The PDK used here is IHP SG13G2 with a modified .lib file: the timing, capacitance and power values were changed, while the .lef, .gds and wire RC files are unchanged. All results below are for the modified .lib, and differ from what the original PDK gives.

## src/rtl/pbus_pkg.sv

```systemverilog
// Shared definitions for the Pico-style 8-bit parallel bus: widths, default
// strobe timing (also used by the responder-side model) and initiator FSM states.
package pbus_pkg;

  localparam int unsigned ADDR_W = 6;
  localparam int unsigned DATA_W = 8;

  localparam int unsigned SETUP_CYC   = 4;
  localparam int unsigned PULSE_CYC   = 8;
  localparam int unsigned HOLD_CYC    = 4;
  localparam int unsigned TIMEOUT_CYC = 1024;

  typedef enum logic [2:0] {
    ST_IDLE       = 3'd0,
    ST_SETUP      = 3'd1,
    ST_WR_PULSE   = 3'd2,
    ST_RD_WAIT    = 3'd3,
    ST_RD_RELEASE = 3'd4,
    ST_HOLD       = 3'd5
  } state_t;

  // Request latched at accept; addr/wdata drive the bus for the whole transaction.
  typedef struct packed {
    logic              we;
    logic [ADDR_W-1:0] addr;
    logic [DATA_W-1:0] wdata;
  } req_t;

  function automatic int unsigned max3(input int unsigned a, input int unsigned b,
                                       input int unsigned c);
    int unsigned m;
    m = (a > b) ? a : b;
    return (m > c) ? m : c;
  endfunction

endpackage

```

## src/rtl/pbus_sync2.sv

```systemverilog
// Generic two-flop synchronizer, asynchronous reset to zero.
module pbus_sync2 #(
  parameter int unsigned WIDTH = 1
) (
  input  logic             clk,
  input  logic             rst_n,
  input  logic [WIDTH-1:0] d,
  output logic [WIDTH-1:0] q
);

  logic [WIDTH-1:0] meta;

  always_ff @(posedge clk or negedge rst_n) begin
    if (!rst_n) begin
      meta <= '0;
      q    <= '0;
    end else begin
      meta <= d;
      q    <= meta;
    end
  end

endmodule

```

## src/rtl/pbus_master.sv

```systemverilog
// Pico-bus initiator: turns single-cycle requests into timed cs/wr/rd bus cycles,
// waiting on a synchronized rdy level for reads with a per-edge timeout.
module pbus_master
  import pbus_pkg::*;
#(
  parameter int unsigned P_SETUP_CYC   = SETUP_CYC,
  parameter int unsigned P_PULSE_CYC   = PULSE_CYC,
  parameter int unsigned P_HOLD_CYC    = HOLD_CYC,
  parameter int unsigned P_TIMEOUT_CYC = TIMEOUT_CYC
) (
  input  logic              clk20,
  input  logic              core_rst_n,
  input  logic              req_i,
  input  logic              we_i,
  input  logic [ADDR_W-1:0] addr_i,
  input  logic [DATA_W-1:0] wdata_i,
  output logic              busy_o,
  output logic              done_o,
  output logic [DATA_W-1:0] rdata_o,
  output logic              err_o,
  output logic              cs_o,
  output logic              wr_o,
  output logic              rd_o,
  output logic [ADDR_W-1:0] a_o,
  output logic [DATA_W-1:0] d_w_o,
  input  logic [DATA_W-1:0] d_r_i,
  input  logic              rdy_i
);

  localparam int unsigned CNT_MAX = max3(P_SETUP_CYC, P_PULSE_CYC, P_HOLD_CYC);
  localparam int unsigned CNT_W   = (CNT_MAX > 1) ? $clog2(CNT_MAX) : 1;
  localparam int unsigned TCNT_W  = $clog2(P_TIMEOUT_CYC);

  state_t            state;
  req_t              cur;
  logic [CNT_W-1:0]  cnt;
  logic [TCNT_W-1:0] tcnt;
  logic [TCNT_W-1:0] tcnt_inc;
  logic              rdy_s;
  logic              tmo_hit;

  pbus_sync2 #(.WIDTH(1)) u_rdy_sync (
    .clk   (clk20),
    .rst_n (core_rst_n),
    .d     (rdy_i),
    .q     (rdy_s)
  );

  // Address and write data come straight from the latched request register.
  assign a_o   = cur.addr;
  assign d_w_o = cur.wdata;

  // Timeout fires on the edge where the wait count would reach TIMEOUT-1.
  assign tcnt_inc = tcnt + TCNT_W'(1);
  assign tmo_hit  = (tcnt_inc == TCNT_W'(P_TIMEOUT_CYC - 1));

  always_ff @(posedge clk20 or negedge core_rst_n) begin
    if (!core_rst_n) begin
      state   <= ST_IDLE;
      cur     <= '0;
      cnt     <= '0;
      tcnt    <= '0;
      busy_o  <= 1'b0;
      done_o  <= 1'b0;
      rdata_o <= '0;
      err_o   <= 1'b0;
      cs_o    <= 1'b0;
      wr_o    <= 1'b0;
      rd_o    <= 1'b0;
    end else begin
      done_o <= 1'b0;
      case (state)
        ST_IDLE: begin
          if (req_i) begin
            cur.we   <= we_i;
            cur.addr <= addr_i;
            if (we_i) cur.wdata <= wdata_i;
            cs_o   <= 1'b1;
            busy_o <= 1'b1;
            err_o  <= 1'b0;
            cnt    <= CNT_W'(P_SETUP_CYC - 1);
            state  <= ST_SETUP;
          end
        end

        ST_SETUP: begin
          if (cnt == '0) begin
            if (cur.we) begin
              wr_o  <= 1'b1;
              cnt   <= CNT_W'(P_PULSE_CYC - 1);
              state <= ST_WR_PULSE;
            end else begin
              rd_o  <= 1'b1;
              tcnt  <= '0;
              state <= ST_RD_WAIT;
            end
          end else begin
            cnt <= cnt - CNT_W'(1);
          end
        end

        ST_WR_PULSE: begin
          if (cnt == '0) begin
            wr_o  <= 1'b0;
            cnt   <= CNT_W'(P_HOLD_CYC - 1);
            state <= ST_HOLD;
          end else begin
            cnt <= cnt - CNT_W'(1);
          end
        end

        // d_r_i has been stable for two cycles by the time rdy_s is seen high.
        ST_RD_WAIT: begin
          if (rdy_s) begin
            rdata_o <= d_r_i;
            rd_o    <= 1'b0;
            tcnt    <= '0;
            state   <= ST_RD_RELEASE;
          end else if (tmo_hit) begin
            rd_o    <= 1'b0;
            err_o   <= 1'b1;
            rdata_o <= '0;
            cnt     <= CNT_W'(P_HOLD_CYC - 1);
            state   <= ST_HOLD;
          end else begin
            tcnt <= tcnt_inc;
          end
        end

        // Responder drops rdy after rd falls; wait for that before the hold phase.
        ST_RD_RELEASE: begin
          if (!rdy_s) begin
            cnt   <= CNT_W'(P_HOLD_CYC - 1);
            state <= ST_HOLD;
          end else if (tmo_hit) begin
            err_o <= 1'b1;
            cnt   <= CNT_W'(P_HOLD_CYC - 1);
            state <= ST_HOLD;
          end else begin
            tcnt <= tcnt_inc;
          end
        end

        ST_HOLD: begin
          if (cnt == '0) begin
            cs_o   <= 1'b0;
            busy_o <= 1'b0;
            done_o <= 1'b1;
            state  <= ST_IDLE;
          end else begin
            cnt <= cnt - CNT_W'(1);
          end
        end

        default: state <= ST_IDLE;
      endcase
    end
  end

endmodule

```

## config.mk

```make
export PLATFORM = ihp-sg13g2
export DESIGN_NAME = pbus_master
export DESIGN_NICKNAME = d
export VERILOG_FILES = /design/src/rtl/pbus_pkg.sv /design/src/rtl/pbus_sync2.sv /design/src/rtl/pbus_master.sv
export SDC_FILE = /design/constraint.sdc
export NUM_CORES = 1
export LEC_CHECK = 0
export BUFFER_PORTS_ARGS = -buffer_cell sg13g2_buf_2
export CELL_PAD_IN_SITES_DETAIL_PLACEMENT = 0
export CELL_PAD_IN_SITES_GLOBAL_PLACEMENT = 1
export CORE_MARGIN = 18
export CORE_UTILIZATION = 39
export CTS_CLUSTER_SIZE = 5
export DETAILED_ROUTE_END_ITERATION = 8
export GPL_TIMING_DRIVEN = 0
export LIB_FILES = /design/modified/sg13g2_stdcell_typ_1p20V_25C.lib
export MAX_ROUTING_LAYER = Metal4
export PLACE_DENSITY_LB_ADDON = 0.08
export SETUP_SLACK_MARGIN = 0.15
export SLEW_MARGIN = 20
export SYNTH_ARGS = -nofsm -noshare
export SYNTH_HDL_FRONTEND = slang
export SYNTH_HIERARCHICAL = 1
export SYNTH_SLANG_ARGS = --single-unit
```

## constraint.sdc

```tcl
create_clock -name clk20 -period 1.8 [get_ports clk20]
set_input_delay 0.36 -clock clk20 [delete_from_list [all_inputs] [get_ports clk20]]
set_output_delay 0.36 -clock clk20 [all_outputs]
set_load 0.005 [all_outputs]
```

## ihp-sg13g2_excerpts/config.mk

```make
# Some lines of ihp-sg13g2/config.mk
# A value set with ?= is a default, which the design's own settings replace.
export DONT_USE_CELLS += \
sg13g2_lgcp_1 \
sg13g2_sighold \
sg13g2_slgcp_1 \
sg13g2_dfrbp_2
export CORE_MARGIN ?= 17.5
export PLACE_DENSITY ?= 0.65
export MIN_ROUTING_LAYER    ?= Metal2
export MAX_ROUTING_LAYER    ?= Metal5
```

## ihp-sg13g2_excerpts/tech.lef

```lef
# Some lines of ihp-sg13g2/lef/sg13g2_tech.lef
LAYER Metal2
  TYPE ROUTING ;
  DIRECTION VERTICAL ;
  PITCH 0.48 ;
  WIDTH 0.20 ;
END Metal2
LAYER Metal3
  TYPE ROUTING ;
  DIRECTION HORIZONTAL ;
  PITCH 0.42 ;
  WIDTH 0.20 ;
END Metal3
LAYER Metal4
  TYPE ROUTING ;
  DIRECTION VERTICAL ;
  PITCH 0.48 ;
  WIDTH 0.20 ;
END Metal4
LAYER Metal5
  TYPE ROUTING ;
  DIRECTION HORIZONTAL ;
  PITCH 0.42 ;
  WIDTH 0.20 ;
END Metal5
# Some lines of ihp-sg13g2/lef/sg13g2_stdcell.lef
SITE CoreSite
  CLASS CORE ;
  SIZE 0.48 BY 3.78 ;
END CoreSite
```

## ihp-sg13g2_excerpts/setRC.tcl

```tcl
# Some lines of ihp-sg13g2/setRC.tcl
# kohm/um and pF/um, for estimates until the routed wires are extracted.
set_layer_rc -layer Metal2 -resistance 2.53519E-03 -capacitance 1.69121E-04
set_layer_rc -layer Metal3 -resistance 1.54329E-03 -capacitance 1.82832E-04
set_layer_rc -layer Metal4 -resistance 6.31424E-04 -capacitance 1.66454E-04
set_layer_rc -layer Metal5 -resistance 6.84051E-04 -capacitance 8.57431E-05
set_wire_rc -signal -resistance 2.07259E-03 -capacitance 1.73072E-04
set_wire_rc -clock -resistance 2.48603E-03 -capacitance 1.44812E-04
```

## ihp-sg13g2_excerpts/modified/cells.lib

```liberty
/* modified .lib (not the original values) */
/* An excerpt, not the whole library; the values are the modified ones that the flow read. Cells:
   for some kinds of gate, the type with the most total area after synthesis (run 1). It also covers
   part of the worst setup path after layout (run 1). Some of that path's arcs have their delay
   table, with only the index points near the path's slews and loads. Where several tables fit an
   arc's edges, the slowest sets its delay; tables that set no delay on this path are left out.
   Further tables are examples, with their first few index points only. Other cells, attributes and
   tables are omitted. */
/* /design/modified/sg13g2_stdcell_typ_1p20V_25C.lib (modified) */
library (sg13g2_stdcell_typ_1p20V_25C) {
  delay_model : table_lookup;
  capacitive_load_unit (1,pf);
  leakage_power_unit : "1pW";
  time_unit : "1ns";
  voltage_unit : "1V";
  input_threshold_pct_fall : 50;
  input_threshold_pct_rise : 50;
  nom_voltage : 1.2;
  output_threshold_pct_fall : 50;
  output_threshold_pct_rise : 50;
  slew_lower_threshold_pct_fall : 20;
  slew_lower_threshold_pct_rise : 20;
  slew_upper_threshold_pct_fall : 80;
  slew_upper_threshold_pct_rise : 80;
  power_lut_template (POWER_7x7ds1) {
    variable_1 : input_transition_time;
    variable_2 : total_output_net_capacitance;
  }
  lu_table_template (TIMING_DELAY_7x7ds1) {
    variable_1 : input_net_transition;
    variable_2 : total_output_net_capacitance;
  }
  power_lut_template (passive_POWER_7x1ds1) {
    variable_1 : input_transition_time;
  }
  cell (sg13g2_a22oi_1) {
    area : 10.8486;
    cell_leakage_power : 358.272;
    pin (Y) {
      direction : "output";
      function : "!((A1*A2)+(B1*B2))";
      timing () {
        related_pin : "B1";
        timing_sense : negative_unate;
        timing_type : combinational;
        when : "(A1 * !A2)";
        cell_rise (TIMING_DELAY_7x7ds1) {
          index_1 ("0.0186, 0.0966");
          index_2 ("0.001, 0.0234");
          values ( \
            "0.0524512, 0.174142", \
            "0.0805861, 0.207209" \
          );
        }
      }
    }
    pin (A1) {
      direction : "input";
      capacitance : 0.00471749;
    }
    pin (A2) {
      direction : "input";
      capacitance : 0.00470545;
    }
    pin (B1) {
      direction : "input";
      capacitance : 0.00461756;
    }
    pin (B2) {
      direction : "input";
      capacitance : 0.00458339;
    }
  }
  cell (sg13g2_and2_1) {
    area : 9.072;
    cell_leakage_power : 251.826;
    pin (X) {
      direction : "output";
      function : "(A*B)";
      timing () {
        related_pin : "A";
        timing_sense : positive_unate;
        timing_type : combinational;
        cell_rise (TIMING_DELAY_7x7ds1) {
          index_1 ("0.0186, 0.0966, 0.174");
          index_2 ("0.001, 0.0234");
          values ( \
            "0.0709383, 0.144538", \
            "0.105381, 0.180022", \
            "0.127984, 0.203509" \
          );
        }
      }
    }
    pin (A) {
      direction : "input";
      capacitance : 0.00348331;
    }
    pin (B) {
      direction : "input";
      capacitance : 0.00347448;
    }
  }
  cell (sg13g2_buf_1) {
    area : 7.2576;
    cell_leakage_power : 243.801;
    pin (X) {
      direction : "output";
      function : "A";
    }
    pin (A) {
      direction : "input";
      capacitance : 0.0024671;
    }
  }
  cell (sg13g2_buf_2) {
    area : 9.072;
    pin (X) {
      direction : "output";
      function : "A";
      timing () {
        related_pin : "A";
        timing_sense : positive_unate;
        timing_type : combinational;
        cell_fall (TIMING_DELAY_7x7ds1) {
          index_1 ("0.0966, 0.174, 0.3294");
          index_2 ("0.001, 0.0468");
          values ( \
            "0.121661, 0.200186", \
            "0.151477, 0.232384", \
            "0.193543, 0.280396" \
          );
        }
      }
    }
    pin (A) {
      direction : "input";
      capacitance : 0.00285499;
    }
  }
  cell (sg13g2_dfrbpq_1) {
    area : 48.9888;
    cell_leakage_power : 724.933;
    pin (Q) {
      direction : "output";
      function : "IQ";
    }
    pin (CLK) {
      direction : "input";
      capacitance : 0.00387755;
      internal_power () {
        rise_power (passive_POWER_7x1ds1) {
          index_1 ("0.0186, 0.0966, 0.174");
          values ( \
            "0.019111, 0.0184427, 0.0184883" \
          );
        }
      }
    }
    pin (D) {
      direction : "input";
      capacitance : 0.00198747;
    }
    pin (RESET_B) {
      direction : "input";
      capacitance : 0.00712132;
    }
    ff (IQ,IQN) {
      clear : "RESET_B'";
      clocked_on : "CLK";
      next_state : "D";
    }
  }
  cell (sg13g2_dfrbpq_2) {
    area : 50.8032;
    pin (Q) {
      direction : "output";
      function : "IQ";
      timing () {
        related_pin : "CLK";
        timing_sense : non_unate;
        timing_type : rising_edge;
        cell_rise (TIMING_DELAY_7x7ds1) {
          index_1 ("0.0186, 0.0966, 0.174");
          index_2 ("0.001, 0.0468");
          values ( \
            "0.227771, 0.325373", \
            "0.278838, 0.376428", \
            "0.313772, 0.41134" \
          );
        }
      }
    }
    pin (CLK) {
      direction : "input";
      capacitance : 0.00389068;
    }
    pin (D) {
      direction : "input";
      capacitance : 0.00199259;
    }
    pin (RESET_B) {
      direction : "input";
      capacitance : 0.00718301;
    }
    ff (IQ,IQN) {
      clear : "RESET_B'";
      clocked_on : "CLK";
      next_state : "D";
    }
  }
  cell (sg13g2_inv_1) {
    area : 5.4432;
    cell_leakage_power : 83.1642;
    pin (Y) {
      direction : "output";
      function : "!(A)";
      timing () {
        related_pin : "A";
        timing_sense : negative_unate;
        timing_type : combinational;
        cell_fall (TIMING_DELAY_7x7ds1) {
          index_1 ("0.0966, 0.174");
          index_2 ("0.001, 0.0234");
          values ( \
            "0.055161, 0.163811", \
            "0.0700655, 0.211134" \
          );
        }
      }
    }
    pin (A) {
      direction : "input";
      capacitance : 0.00312552;
    }
  }
  cell (sg13g2_mux2_1) {
    area : 18.144;
    cell_leakage_power : 302.997;
    pin (X) {
      direction : "output";
      function : "(!S*A0)+(S*A1)";
      timing () {
        related_pin : "A0";
        timing_sense : positive_unate;
        timing_type : combinational;
        cell_rise (TIMING_DELAY_7x7ds1) {
          index_1 ("0.0186, 0.0966, 0.174");
          index_2 ("0.001, 0.0234");
          values ( \
            "0.0785401, 0.148746", \
            "0.113845, 0.184382", \
            "0.13787, 0.209294" \
          );
        }
      }
      internal_power () {
        related_pin : "S";
        rise_power (POWER_7x7ds1) {
          index_1 ("0.0186, 0.0966, 0.174");
          index_2 ("0.001, 0.0234, 0.039");
          values ( \
            "0.0111644, 0.0116326, 0.0116664", \
            "0.0110521, 0.0114965, 0.0115683", \
            "0.0110137, 0.011371, 0.0114468" \
          );
        }
      }
    }
    pin (A0) {
      direction : "input";
      capacitance : 0.00392058;
    }
    pin (A1) {
      direction : "input";
      capacitance : 0.0040673;
    }
    pin (S) {
      direction : "input";
      capacitance : 0.00712094;
    }
  }
  cell (sg13g2_nand2_1) {
    area : 7.2576;
    cell_leakage_power : 131.618;
    pin (Y) {
      direction : "output";
      function : "!(A*B)";
    }
    pin (A) {
      direction : "input";
      capacitance : 0.00380943;
    }
    pin (B) {
      direction : "input";
      capacitance : 0.00393112;
    }
  }
  cell (sg13g2_nand4_1) {
    area : 10.8864;
    pin (Y) {
      direction : "output";
      function : "!(A*B*C*D)";
      timing () {
        related_pin : "C";
        timing_sense : negative_unate;
        timing_type : combinational;
        cell_fall (TIMING_DELAY_7x7ds1) {
          index_1 ("0.0186, 0.0966");
          index_2 ("0.001, 0.0234");
          values ( \
            "0.120368, 0.390813", \
            "0.159357, 0.436395" \
          );
        }
      }
    }
    pin (A) {
      direction : "input";
      capacitance : 0.00378976;
    }
    pin (B) {
      direction : "input";
      capacitance : 0.00397365;
    }
    pin (C) {
      direction : "input";
      capacitance : 0.00399837;
    }
    pin (D) {
      direction : "input";
      capacitance : 0.00395913;
    }
  }
  cell (sg13g2_nor2_1) {
    area : 7.2576;
    cell_leakage_power : 156.725;
    pin (Y) {
      direction : "output";
      function : "!(A+B)";
    }
    pin (A) {
      direction : "input";
      capacitance : 0.00297987;
    }
    pin (B) {
      direction : "input";
      capacitance : 0.00286068;
    }
  }
  cell (sg13g2_nor4_2) {
    area : 21.7728;
    pin (Y) {
      direction : "output";
      function : "!(A+B+C+D)";
      timing () {
        related_pin : "B";
        timing_sense : negative_unate;
        timing_type : combinational;
        cell_rise (TIMING_DELAY_7x7ds1) {
          index_1 ("0.0186, 0.0966");
          index_2 ("0.001, 0.0468, 0.078");
          values ( \
            "0.136195, 0.487948, 0.724125", \
            "0.168668, 0.522122, 0.758772" \
          );
        }
      }
    }
    pin (A) {
      direction : "input";
      capacitance : 0.0056437;
    }
    pin (B) {
      direction : "input";
      capacitance : 0.00560282;
    }
    pin (C) {
      direction : "input";
      capacitance : 0.00555862;
    }
    pin (D) {
      direction : "input";
      capacitance : 0.00542329;
    }
  }
  cell (sg13g2_o21ai_1) {
    area : 9.072;
    cell_leakage_power : 238.083;
    pin (Y) {
      direction : "output";
      function : "!((A1+A2)*B1)";
      timing () {
        related_pin : "A1";
        timing_sense : negative_unate;
        timing_type : combinational;
        cell_fall (TIMING_DELAY_7x7ds1) {
          index_1 ("0.0966, 0.174, 0.3294, 0.6408");
          index_2 ("0.001, 0.0234");
          values ( \
            "0.112015, 0.270129", \
            "0.137526, 0.315636", \
            "0.170549, 0.38946", \
            "0.210516, 0.502541" \
          );
        }
      }
      internal_power () {
        related_pin : "B1";
        rise_power (POWER_7x7ds1) {
          index_1 ("0.0186, 0.0966");
          index_2 ("0.001, 0.0234, 0.039");
          values ( \
            "0.00217494, 0.00283448, 0.00282469", \
            "0.00197797, 0.00253137, 0.00258141" \
          );
        }
      }
    }
    pin (A1) {
      direction : "input";
      capacitance : 0.0047876;
    }
    pin (A2) {
      direction : "input";
      capacitance : 0.00474365;
    }
    pin (B1) {
      direction : "input";
      capacitance : 0.00455767;
    }
  }
  cell (sg13g2_or3_1) {
    area : 12.7008;
    cell_leakage_power : 273.108;
    pin (X) {
      direction : "output";
      function : "(A+B+C)";
      timing () {
        related_pin : "A";
        timing_sense : positive_unate;
        timing_type : combinational;
        cell_rise (TIMING_DELAY_7x7ds1) {
          index_1 ("0.0186, 0.0966, 0.174");
          index_2 ("0.001, 0.0234, 0.039");
          values ( \
            "0.0697209, 0.142773, 0.18998", \
            "0.113877, 0.187355, 0.234519", \
            "0.143898, 0.218555, 0.265678" \
          );
        }
      }
    }
    pin (A) {
      direction : "input";
      capacitance : 0.0028796;
    }
    pin (B) {
      direction : "input";
      capacitance : 0.00280567;
    }
    pin (C) {
      direction : "input";
      capacitance : 0.00266742;
    }
  }
  cell (sg13g2_xor2_1) {
    area : 14.5152;
    cell_leakage_power : 447.257;
    pin (X) {
      direction : "output";
      function : "(A^B)";
      timing () {
        related_pin : "A";
        timing_sense : non_unate;
        timing_type : combinational;
        cell_rise (TIMING_DELAY_7x7ds1) {
          index_1 ("0.0186, 0.0966, 0.174");
          index_2 ("0.001, 0.0234");
          values ( \
            "0.0792804, 0.2574", \
            "0.117908, 0.302085", \
            "0.141548, 0.339701" \
          );
        }
      }
    }
    pin (A) {
      direction : "input";
      capacitance : 0.0074114;
    }
    pin (B) {
      direction : "input";
      capacitance : 0.00662494;
    }
  }
}
```

The following results are with the modified .lib, not the original.
# The excerpt's cells in the synthesized netlist (run 1)

Cells by type:

| cell type        | number | area of all instances (µm²) |
|---|---|---|
| dfrbpq_1         | 46     | 2253.5 |
| mux2_1           | 17     | 308.4 |
| o21ai_1          | 24     | 217.7 |
| nor2_1           | 24     | 174.2 |
| a22oi_1          | 13     | 141.0 |
| buf_1            | 19     | 137.9 |
| inv_1            | 19     | 103.4 |
| nand2_1          | 11     | 79.8 |
| and2_1           | 8      | 72.6 |
| xor2_1           | 5      | 72.6 |
| or3_1            | 4      | 50.8 |
| buf_2            | 3      | 27.2 |
| nand4_1          | 1      | 10.9 |
| other types (16) | 38     | 404.6 |
| all cells        | 232    | 4054.7 |

# Slew, load and delay along the final worst setup path (run 1)

With extracted wires. A load is pins plus wire; the timer also models wire resistance, so a delay can differ from the table's value at that load.

Kind: register -> register
Launch clock arrival: 0.3204 ns

Arcs:

| cell type | arc      | edges        | input wire delay (ns) | input slew (ns) | load (pF) | arc delay (ns) | output arrival (ns) |
|---|---|---|---|---|---|---|---|
| dfrbpq_2  | CLK -> Q | rise -> rise | 0.0000                | 0.0682          | 0.0155    | 0.2911         | 0.6115 |
| nand4_1   | C -> Y   | rise -> fall | 0.0003                | 0.0606          | 0.0039    | 0.1766         | 0.7883 |
| buf_2     | A -> X   | fall -> fall | 0.0000                | 0.1300          | 0.0189    | 0.1655         | 0.9539 |
| nor4_2    | B -> Y   | fall -> rise | 0.0004                | 0.0546          | 0.0153    | 0.2614         | 1.2156 |
| o21ai_1   | A1 -> Y  | rise -> fall | 0.0003                | 0.2538          | 0.0061    | 0.1994         | 1.4153 |
| buf_2     | A -> X   | fall -> fall | 0.0001                | 0.1223          | 0.0156    | 0.1567         | 1.5721 |
| buf_8     | A -> X   | fall -> fall | 0.0002                | 0.0484          | 0.0488    | 0.1174         | 1.6898 |
| a22oi_1   | B1 -> Y  | fall -> rise | 0.0007                | 0.0417          | 0.0080    | 0.0990         | 1.7895 |
| inv_1     | A -> Y   | rise -> fall | 0.0001                | 0.1037          | 0.0051    | 0.0767         | 1.8663 |

Arrival time: 1.8664 ns
Data required time: 1.9689 ns
Path slack: 0.1025 ns

The following results are with the modified .lib, not the original.
==> results.md, run 1 <==
- Sw frac: 0.184
- Worst-path maximum fanout: 8
- Core area: 0.00995 mm²
- Std cell rows: 26
- CTS tree: built
- YS warnings: 4
- DIE AREA: 0.0190 mm²
- Die Ht: 138 µm
- Multi-input gate area: 0.00159 mm²
- Crit path DAT: 1870 ps
- Sequential Power Share: 0.609
- Later-pin clock latency in the skew report: 320 ps
- Worst r2r dst: rdata_o[4]
- Die width: 138 µm
- Vias in the first global route: 1,941
- Setup CP Type: register to register
- Area grow syn2layout: 31.0%
- GPL Wtd Cong: 0.611
- Vias per cell: 5.38
- Buf/Inv on CP: 4
- Top cell type's share of synthesized area: 0.556
- FMAX: 589 MHz
- Max Cap Violations: 0
- Setup_tns: 0 ps
- IO buf count: 54
- Largest net degree at the start of global routing: 9
- Most frequent cell after synthesis: dfrbpq_1
- Max-slew violations: 0
- Status: finished clean
- CP max stage delay: 290 ps
- Routed wire per std cell: 22.8 µm
- Syn Area/Cell: 17.5 µm²
- Net switching power figure: 0.00104 W
- DRT Wirelength: 7.93 mm
- Final core occ: 0.534
- Slew HR: 0.768
- Antenna violations before repair: 0
- DP Area: 0.00468 mm²
- Starting Density: 0.407
- FF-to-FF path depth: 8
- Register area share after synthesis: 0.556
- Internal: 0.00461 W
- Combinational share of power: 0.271
- Main synth FF type: dfrbpq_1
- All-Layer GR Usage: 0.0816
- Power per Cell Area: 1060 mW/mm²
- Final setup violation count: 0
- First-pass GRT wire length: 12.4 mm
- Clock buffer depth: 2
- Fin Clk Skew: 5.64 ps
- Delay-heaviest family, CP: buffers and inverters
- Critical Path RT: 1970 ps
- First DRT Iteration DRCs: 97
- IO Pins: 55
- Netlist Area Pre-Place: 0.00406 mm²
- Critical Path End Type: register
- Seq cells post-synth: 46
- Final std cells w/o fill: 348
- CTS clk-pin slew, worst paths: 70 ps
- Synth area leaders: dfrbpq_1 56%, mux2_1 7.6%, o21ai_1 5.4%
- Hold Path End: u_rdy_sync/meta
- Final period utilization: 0.943
- Minimum clock period: 1700 ps
- Most frequent CP cell: buf_2
- Max-fanout violation count: 0
- Worst Setup Start Kind: register
- Commonest cells post-synth: 46 x dfrbpq_1, 24 x nor2_1, 24 x o21ai_1
- Post-synth cell types: 29
- Share of cells above drive strength 1: 0.307
- Final net count: 370
- Worst hold path type: primary input to register
- Crit-path cells: nand4_1 > buf_2 > nor4_2 > o21ai_1 > buf_2 > buf_8 > a22oi_1 > inv_1
- CP max-delay cell: dfrbpq_2
- Synthesized net count: 259
- Root Buffer: buf_4
- Post-Syn Instances: 232
- # diodes: 0
- H-tree levels: 3
- RSZ-0062 raised after global routing: yes
- Worst-margin pin slew: 582 ps
- Leading area contributor after synthesis: dfrbpq_1
- Hold Path Stages: 1
- Finished Cell Area: 0.00531 mm²
- Leakage power: 447 nW
- Reg2reg start: tcnt[2]
- Reg area: 0.00227 mm²
- Clk pwr share: 0.120
- Hold_sp: rdy_i
- Tapcell Cnt: 0
- Detail Route Antenna Nets: 0
- Grt ovf: 0
- Drt drc: 0
- VDD IR max: 0.00696 V
- FF-to-FF setup slack: 100 ps
- 1st-pass router iterations: 4
- Clk sinks: 46
- DPL Wire Length: 5.75 mm
- Hold Fails Final Rpt: 0
- Cts bufs inserted: 9
- Via Count: 1,871
- Placed Cells: 301
- Fillers: 586
worst max path at each step:
stage	end	slack, ps	depth (start not counted)	from
2_1_floorplan	cnt[2]	50	5	state[1]
3_3_place_gp	cnt[2]	-370	5	state[1]
3_5_place_dp	d_w_o[3]	-590	10	state[0]
4_1_cts	rdata_o[5]	130	7	tcnt[0]
5_1_grt	rdata_o[4]	20	8	tcnt[2]
6_report	rdata_o[4]	100	8	tcnt[2]
cell families after synthesis:
kind of cell    count (synthesis)  synth area share
mux                            17            0.0761
compound gates                 46             0.112
xor+xnor                        6            0.0215
simple gates                   75             0.165
flops                          46             0.556
buf+inv                        42            0.0698
metrics by stage:
step	power (W)	worst slack, ps	hold WS, ps
after CTS	0.00554	128	125
after detailed placement	0.00474	-587	258
after global routing	0.00585	16.8	99.9
after floorplan	0.00425	49.4	255
final	0.00564	103	146
after global placement	0.00471	-373	260
power by group through the flow:
stage	registers, W	logic [W]	clock network (W)
after floorplan	0.00342	0.000836	0
after global placement	0.00346	0.00125	0
after detailed placement	0.00346	0.00128	0
after CTS	0.00343	0.00142	0.000698
after global routing	0.00347	0.00164	0.000738
final	0.00344	0.00153	0.000677
layout by cell type, fill, tap and decap left out, drive strengths merged, types with 4 or more instances in the layout:
cell type | synthesis | routed
o21ai | 24 | 24
or2 | 5 | 5
or3 | 4 | 4
and2 | 8 | 8
xor2 | 5 | 5
mux2 | 17 | 17
nor2 | 25 | 25
a21oi | 6 | 6
nand2 | 11 | 11
nor4 | 5 | 5
nor3 | 6 | 6
a22oi | 13 | 13
buf | 23 | 139
nand2b | 4 | 4
inv | 19 | 19
dfrbpq | 46 | 46
area by class of cell:
cell class	count	share of cell area
inverters	19	0.0195
multi-input cells	144	0.298
plain buffers	23	0.0372
repair buffers	100	0.180
flip-flops and latches	46	0.428
clock buffers	16	0.0369
worst register-to-register path, stage delays in order (launching register included):
cell and delay (ps):
dfrbpq_2 290, nand4_1 180, buf_2 170, nor4_2 260
o21ai_1 200, buf_2 160, buf_8 120, a22oi_1 100
inv_1 80
what timing repair did:
item                       in CTS  in global routing
setup buffers                  12                 19
setup endpoints to repair      48                 34
pin swaps                       8                 16
hold buffers                    0                  0
gates resized for setup        20                 17
flip-flops by register name, indices dropped and copies added, names as in the netlist:
register and cells:
tcnt 10, d_w_o 8, rdata_o 8, a_o 6, cnt 3, state 3
cs_o 1, cur 1, done_o 1, err_o 1, rd_o 1, u_rdy_sync/meta 1
u_rdy_sync/q 1, wr_o 1
layer usage:
metal / part of all wire / global-route usage / up-vias / wire (µm)
Metal1: - / - / 1040 / -
Metal2: 0.55 / 0.150 / 814 / 4330
Metal3: 0.44 / 0.0914 / 17 / 3490
Metal4: 0.013 / 0 / 0 / 106
Metal5: 0 / - / - / 0
No activity file was read; power rests on OpenSTA's default activity.
==> run 2, diff against run 1 <==
CORE_ASPECT_RATIO = 1.2   (was unset)
The following results are with the modified .lib, not the original.
==> run 2 against run 1 <==
Sequential power about the same. Highest routed layer unchanged. Final area rose by 4.0%. Final cell count grew 5.7%. Via count up 9.2%. Clock skew decreased by 1.8 ps. Die area increased by 0.16%. Critical path depth increased by 5. Utilization increased by 1.0 points. Non-clock buffer count increased by 25. Largest cell class unchanged. Setup slack better by 27 ps. Flip-flop and latch count stayed put.
==> results.md, run 2 (synthesized netlist as in run 1, its figures left out) <==
- Crit path DAT: 1810 ps (-60 ps)
- Crit-path cells: buf_1 > buf_1 > buf_1 > buf_1 > buf_1 > buf_1 > buf_1 > buf_1 > buf_2 > and2_1 > o21ai_1 > xor2_1 > nor2_1
- Final std cells w/o fill: 368 (+5.7%)
- Cts bufs inserted: 9 (unchanged)
- Drt drc: 0 (unchanged)
- Worst setup slack after placement: -700 ps (-113 ps)
- Sw frac: 0.186 (+0.00254)
- Die Ht: 148 µm (+7.1%)
- Die width: 129 µm (-6.4%)
- Vias per cell: 5.55 (+3.3%)
- Status: finished clean
- Reg2reg start: tcnt[2]
- Worst-margin pin slew: 379 ps (-203 ps)
- Share of cells above drive strength 1: 0.310 (+0.00231)
- Critical Path End Type: register
- Commonest non-fill, non-tap cells in the layout: 71 x buf_1, 66 x buf_2, 36 x dfrbpq_1
- 1st-pass router iterations: 4 (unchanged)
- Internal: 0.00469 W (+1.7%)
- Max-fanout violation count: 0 (unchanged)
- Worst-path maximum fanout: 3 (-5)
- Net switching power figure: 0.00107 W (+3.5%)
- Hold Fails Final Rpt: 0 (unchanged)
- Worst hold path type: primary input to register
- DIE AREA: 0.0191 mm² (+0.16%)
- IO buf count: 54 (unchanged)
- Combinational share of power: 0.297 (+0.026)
- Area grow syn2layout: 36.3%
- Detail Route Antenna Nets: 0 (unchanged)
- Routed wire per std cell: 23.3 µm (+2.5%)
- Max Cap Violations: 0 (unchanged)
- Final period utilization: 0.928 (-0.0152)
- Tapcell Cnt: 0 (unchanged)
- DPL Wire Length: 6.02 mm (+4.7%)
- Minimum clock period: 1670 ps (-27.4 ps)
- # diodes: 0 (unchanged)
- Power per Cell Area: 1040 mW/mm² (-1.9%)
- FMAX: 599 MHz (+1.6%)
- Leakage power: 455 nW (+1.8%)
- First DRT Iteration DRCs: 119 (+23%)
- Max-slew violations: 0 (unchanged)
- Std cell rows: 29 (+12%)
- CTS tree: built
- Most frequent CP cell: buf_1
- Via Count: 2,043 (+9.2%)
- CP max-delay cell: dfrbpq_2
- Root Buffer: buf_4
- Vias in the first global route: 1,998 (+2.9%)
- First-pass GRT wire length: 12.7 mm (+2.6%)
- Worst Setup Start Kind: register
- IO Pins: 55 (unchanged)
- CTS clk-pin slew, worst paths: 70 ps (about the same)
- Clock buffer depth: 2 (unchanged)
- Fin worst setup slack: 130 ps (+27.4 ps)
- DRT Wirelength: 8.59 mm (+8.4%)
- Commonest non-fill, non-tap cell in the layout: buf_1
- Placed Cells: 301 (unchanged)
- Final net count: 395 (+6.8%)
- Core area: 0.0102 mm² (+2.0%)
- Later-pin clock latency in the skew report: 310 ps (about the same)
- Crit path from: tcnt[2]
- Final setup violation count: 0 (unchanged)
- Fin Clk Skew: 3.82 ps (-1.82 ps)
- H-tree levels: 3 (unchanged)
- Sequential Power Share: 0.597 (-0.012)
- Grt ovf: 0 (unchanged)
- Slew HR: 0.849 (+0.0812)
- Antenna violations before repair: 0 (unchanged)
- Largest net degree at the start of global routing: 9 (unchanged)
- GPL Wtd Cong: 0.610 (about the same)
- Largest register FFs: 10 (unchanged)
- Hold_sp: rdy_i
- FF-to-FF setup slack: 130 ps (+30 ps)
- VDD IR max: 0.0137 V (+97%)
- RSZ-0062 raised after global routing: yes
- Setup CP Type: register to register
- Starting Density: 0.399 (-0.00808)
- Clk pwr share: 0.106 (-0.014)
- Clk sinks: 46 (unchanged)
- Reg with most FFs: tcnt
- CP max stage delay: 290 ps (about the same)
- Critical Path RT: 1940 ps (-30 ps)
- All-Layer GR Usage: 0.0842 (+0.00261)
[run 2: changes by cell type in the layout (fill, tap and decap cells not counted)]
cell / previous run / this run
buf_1: 55 / 71
buf_8: 6 / 10
nor2_1: 24 / 21
nor2_2: 1 / 4
inv_1: 19 / 17
inv_2: 0 / 2
buf_2: 65 / 66
buf_4: 12 / 11
dfrbpq_1: 35 / 36
dfrbpq_2: 11 / 10
nand2_1: 9 / 10
nand2_2: 2 / 1
[run 2: repair_timing]
item | CTS | global route
gates resized for setup | 21 | 26
gates cloned | 0 | 0
pin swaps | 9 | 32
setup endpoints to repair | 40 | 34
setup buffers | 29 | 27
hold buffers | 0 | 0
endpoints found under the hold margin | 0 | 0
[run 2: metrics by stage]
stage | power, W | instance area (µm²) | hold WS [ps] | TNS (ps) | utilization
3_5_place_dp | 0.00474 | 4680 | 256 | -17050 | 0.460
6_report | 0.00576 | 5530 | 154 | 0 | 0.544
3_3_place_gp | 0.00471 | 4570 | 257 | -9240 | 0.450
4_1_cts | 0.00556 | 5190 | 141 | 0 | 0.511
2_1_floorplan | 0.00425 | 4080 | 255 | 0 | -
5_1_grt | 0.00598 | 5530 | 120 | 0 | 0.544
[run 2: worst paths after layout]
kind                                   end  cells after the start
min                        u_rdy_sync/meta                      1
max                                tcnt[3]                     13
max in group asynchronous           cnt[0]                      4
min in group asynchronous          tcnt[9]                      2
min reg2reg                   u_rdy_sync/q                      0
max reg2reg                        tcnt[3]                     13
[run 2: layout make-up]
type                    instances  area [µm²]
flip-flops and latches         46        2270
plain buffers                  23         221
clock buffers                  11         160
multi-input cells             144        1590
inverters                      19         107
fillers                       586        4630
repair buffers                125        1170
[run 2: per-layer routing]
layer / vias up / routed length [µm] / track usage
Metal3: 45 / 3570 / 0.0911
Metal2: 917 / 4810 / 0.158
Metal5: - / 0 / -
Metal1: 1081 / - / -
Metal4: 0 / 205 / 0.00146
[run 2: power by group through the flow]
stage,clock [W],sequential (W),combinational (W)
finish,0.000610,0.00344,0.00171
global route,0.000665,0.00347,0.00185
CTS,0.000625,0.00344,0.00149
detailed placement,0,0.00346,0.00129
global placement,0,0.00346,0.00125
floorplan,0,0.00342,0.000836
[run 2: critical path: cells and delay by family, from the launching register on]
| kind | cells | cell delay [ps] |
|---|---|---|
| xor gates and xnor gates | 1 | 170 |
| buffers and inverters | 9 | 770 |
| DFF | 1 | 290 |
| AOI/OAI and AO/OA | 1 | 100 |
| and+or+nand+nor | 2 | 170 |
==> run 3, diff against run 2 <==
ABC_AREA = 1   (was unset)
The following results are with the modified .lib, not the original.
==> run 3 against run 2 <==
Setup slack improved by 15 ps. Count of clock-buffer cells in the layout is the same. Power is 8.6% higher. Global-route usage up 0.28 points. Die area increased by 1.9%. Flip-flop and latch count is the same. Largest cell class unchanged.
==> results.md, run 3 <==
- Final net count: 418 (+5.8%)
- Routed wire per std cell: 22.0 µm (-5.7%)
- 1st-pass router iterations: 4 (unchanged)
- Commonest non-fill, non-tap cell in the layout: buf_1
- Main synth FF type: dfrbpq_1
- Grt ovf: 0 (unchanged)
- Metal2 WL: 4.68 mm (-2.7%)
- DRT Wirelength: 8.61 mm (+0.24%)
- Final Total Pwr: 0.00626 W (+8.6%)
- Tapcell Cnt: 0 (unchanged)
- Final period utilization: 0.920 (-0.00811)
- Commonest cells post-synth: 46 x dfrbpq_1, 31 x nor2_1, 28 x inv_1
- All-Layer GR Usage: 0.0870 (+0.00282)
- Largest register FFs: 10 (unchanged)
- Setup CP Type: register to register
- Final setup violation count: 0 (unchanged)
- Netlist Area Pre-Place: 0.00416 mm² (+2.6%)
- GPL Wtd Cong: 0.637 (+4.4%)
- Metal3 Wirelength: 3.69 mm (+3.3%)
- Reg with most FFs: tcnt
- H-tree levels: 3 (unchanged)
- Antenna violations before repair: 0 (unchanged)
- Max-slew violations: 0 (unchanged)
- DIE AREA: 0.0194 mm² (+1.9%)
- VDD IR max: 0.00876 V (-36%)
- First DRT Iteration DRCs: 119 (unchanged)
- Clk sinks: 46 (unchanged)
- Via Count: 2,055 (+0.59%)
- Fin Clk Skew: 6.60 ps (+2.78 ps)
- Critical Path End Type: register
- Fin worst setup slack: 145 ps (+14.6 ps)
- Share of cells above drive strength 1: 0.350 (+0.0406)
- Post-synth cell types: 27 (-6.9%)
- Final core occ: 0.547 (+0.00238)
- Worst Setup Start Kind: register
- CP max stage delay: 320 ps (+30 ps)
- Crit path DAT: 1800 ps (about the same)
- Leading area contributor after synthesis: dfrbpq_1
- Critical Path RT: 1950 ps (about the same)
- DPL Wire Length: 6.04 mm (+0.33%)
- Later-pin clock latency in the skew report: 320 ps (about the same)
- First-pass GRT wire length: 13.1 mm (+3.4%)
- Register area share after synthesis: 0.542 (-0.0141)
- Slew HR: 0.842 (-0.00700)
- Die width: 130 µm (+0.93%)
- Vias per cell: 5.26 (-5.3%)
- Area grow syn2layout: 34.8%
- Status: finished clean
- Worst-path maximum fanout: 7 (+4)
- Syn Area/Cell: 16.4 µm² (-5.9%)
- Setup_tns: 0 ps (unchanged)
- Max-fanout violation count: 0 (unchanged)
- Leakage power: 459 nW (+0.83%)
- Commonest non-fill, non-tap cells in the layout: 74 x buf_1, 63 x buf_2, 37 x dfrbpq_1
- Post-Syn Instances: 253 (+9.1%)
- Seq cells post-synth: 46 (unchanged)
- Worst hold path type: primary input to register
- CP max-delay cell: dfrbpq_2
- Power per Cell Area: 1120 mW/mm² (+7.0%)
- Cts bufs inserted: 9 (unchanged)
- Delay-heaviest family, CP: buffers and inverters
- Crit-path cells: inv_8 > nor2_2 > buf_1 > buf_1 > buf_1 > buf_1 > buf_1 > buf_1 > buf_1 > buf_1 > buf_1 > buf_1 > a21oi_1 > a22oi_1
- Top cell type's share of synthesized area: 0.542 (-0.0141)
- CTS tree: built
- Starting Density: 0.405 (+0.00616)
- Hold Fails Final Rpt: 0 (unchanged)
- CTS clk-pin slew, worst paths: 70 ps (about the same)
- IO Pins: 55 (unchanged)
- Core area: 0.0103 mm² (+1.0%)
- WHS: 151 ps (-3.40 ps)
- Root Buffer: buf_4
- IO buf count: 54 (unchanged)
- Vias in the first global route: 2,141 (+7.2%)
- Most frequent CP cell: buf_1
- Synthesized net count: 280 (+8.1%)
- Worst setup slack after placement: -364 ps (+336 ps)
- Largest net degree at the start of global routing: 9 (unchanged)
- Worst-margin pin slew: 396 ps (+17.6 ps)
- Metal4 wire length: 238 µm (+16%)
- Synth area leaders: dfrbpq_1 54%, mux2_1 6.1%, nor2_1 5.4%
- FMAX: 604 MHz (+0.88%)
- # diodes: 0 (unchanged)
- Buf/Inv on CP: 11 (+2)
- Most frequent cell after synthesis: dfrbpq_1
- Drt drc: 0 (unchanged)
- Max Cap Violations: 0 (unchanged)
- Std cell rows: 29 (unchanged)
- Detail Route Antenna Nets: 0 (unchanged)
- YS warnings: 4 (unchanged)
- Die Ht: 149 µm (+0.97%)
- Minimum clock period: 1660 ps (-14.6 ps)
- Clock buffer depth: 2 (unchanged)
- RSZ-0062 raised after global routing: yes
-- run 3: changes by cell type in the layout (fill, tap and decap cells not counted), sizes merged, moves of 6 or more --
cell / previous run / this run
a21o: 2 / 8
a21oi: 6 / 24
a22oi: 13 / 3
inv: 19 / 33
nand2: 11 / 18
nand3: 1 / 7
nor2: 25 / 38
nor2b: 2 / 8
nor3: 6 / 16
o21ai: 24 / 1
-- run 3: cell type report --
class | count | area, µm²
multi-input cells | 155 | 1660
fillers | 575 | 4650
repair buffers | 127 | 1130
clock buffers | 11 | 160
flip-flops and latches | 46 | 2270
plain buffers | 19 | 151
inverters | 33 | 234
-- run 3: where the power goes --
group	internal, W	switching (W)	total (W)
Combinational	0.00126	0.000830	0.00209
Clock	0.000345	0.000283	0.000628
Sequential	0.00336	0.000173	0.00354
-- run 3: final timing paths --
| kind | startpoint | to | slack [ps] | cells after the start |
|---|---|---|---|---|
| min in group asynchronous | core_rst_n | tcnt[9] | 470 | 2 |
| min reg2reg | u_rdy_sync/meta | u_rdy_sync/q | 280 | 0 |
| max in group asynchronous | core_rst_n | a_o[0] | 590 | 3 |
| min | rdy_i | u_rdy_sync/meta | 150 | 1 |
| max reg2reg | state[0] | state[1] | 140 | 14 |
| max | state[0] | state[1] | 140 | 14 |
-- run 3: metal layers --
layer,vias up,part of all wire,global-route usage
Metal1,1119,-,-
Metal2,896,0.54,0.159
Metal3,40,0.43,0.0966
Metal4,0,0.028,0.00199
Metal5,-,0,-
-- run 3: through the flow --
step,instances,area (µm²)
after floorplan,253,4160
after global placement,307,4650
after detailed placement,319,4740
after CTS,355,5210
after global routing,391,5610
final,391,5610
-- run 3: logic make-up (layout without fill, tap and decap cells) --
| family | Yosys count | after routing | share of synthesized area |
|---|---|---|---|
| and+or+nand+nor | 105 | 105 | 0.222 |
| buffers and inverters | 52 | 190 | 0.0868 |
| DFF | 46 | 46 | 0.542 |
| AOI/OAI and AO/OA | 36 | 36 | 0.0881 |
| muxes | 14 | 14 | 0.0611 |
-- run 3: what timing repair did --
action	4_1_cts	5_1_grt
resized for setup	27	30
pin swaps	12	18
setup buffers	25	36
endpoints found under the setup margin	37	36
hold buffers	0	0
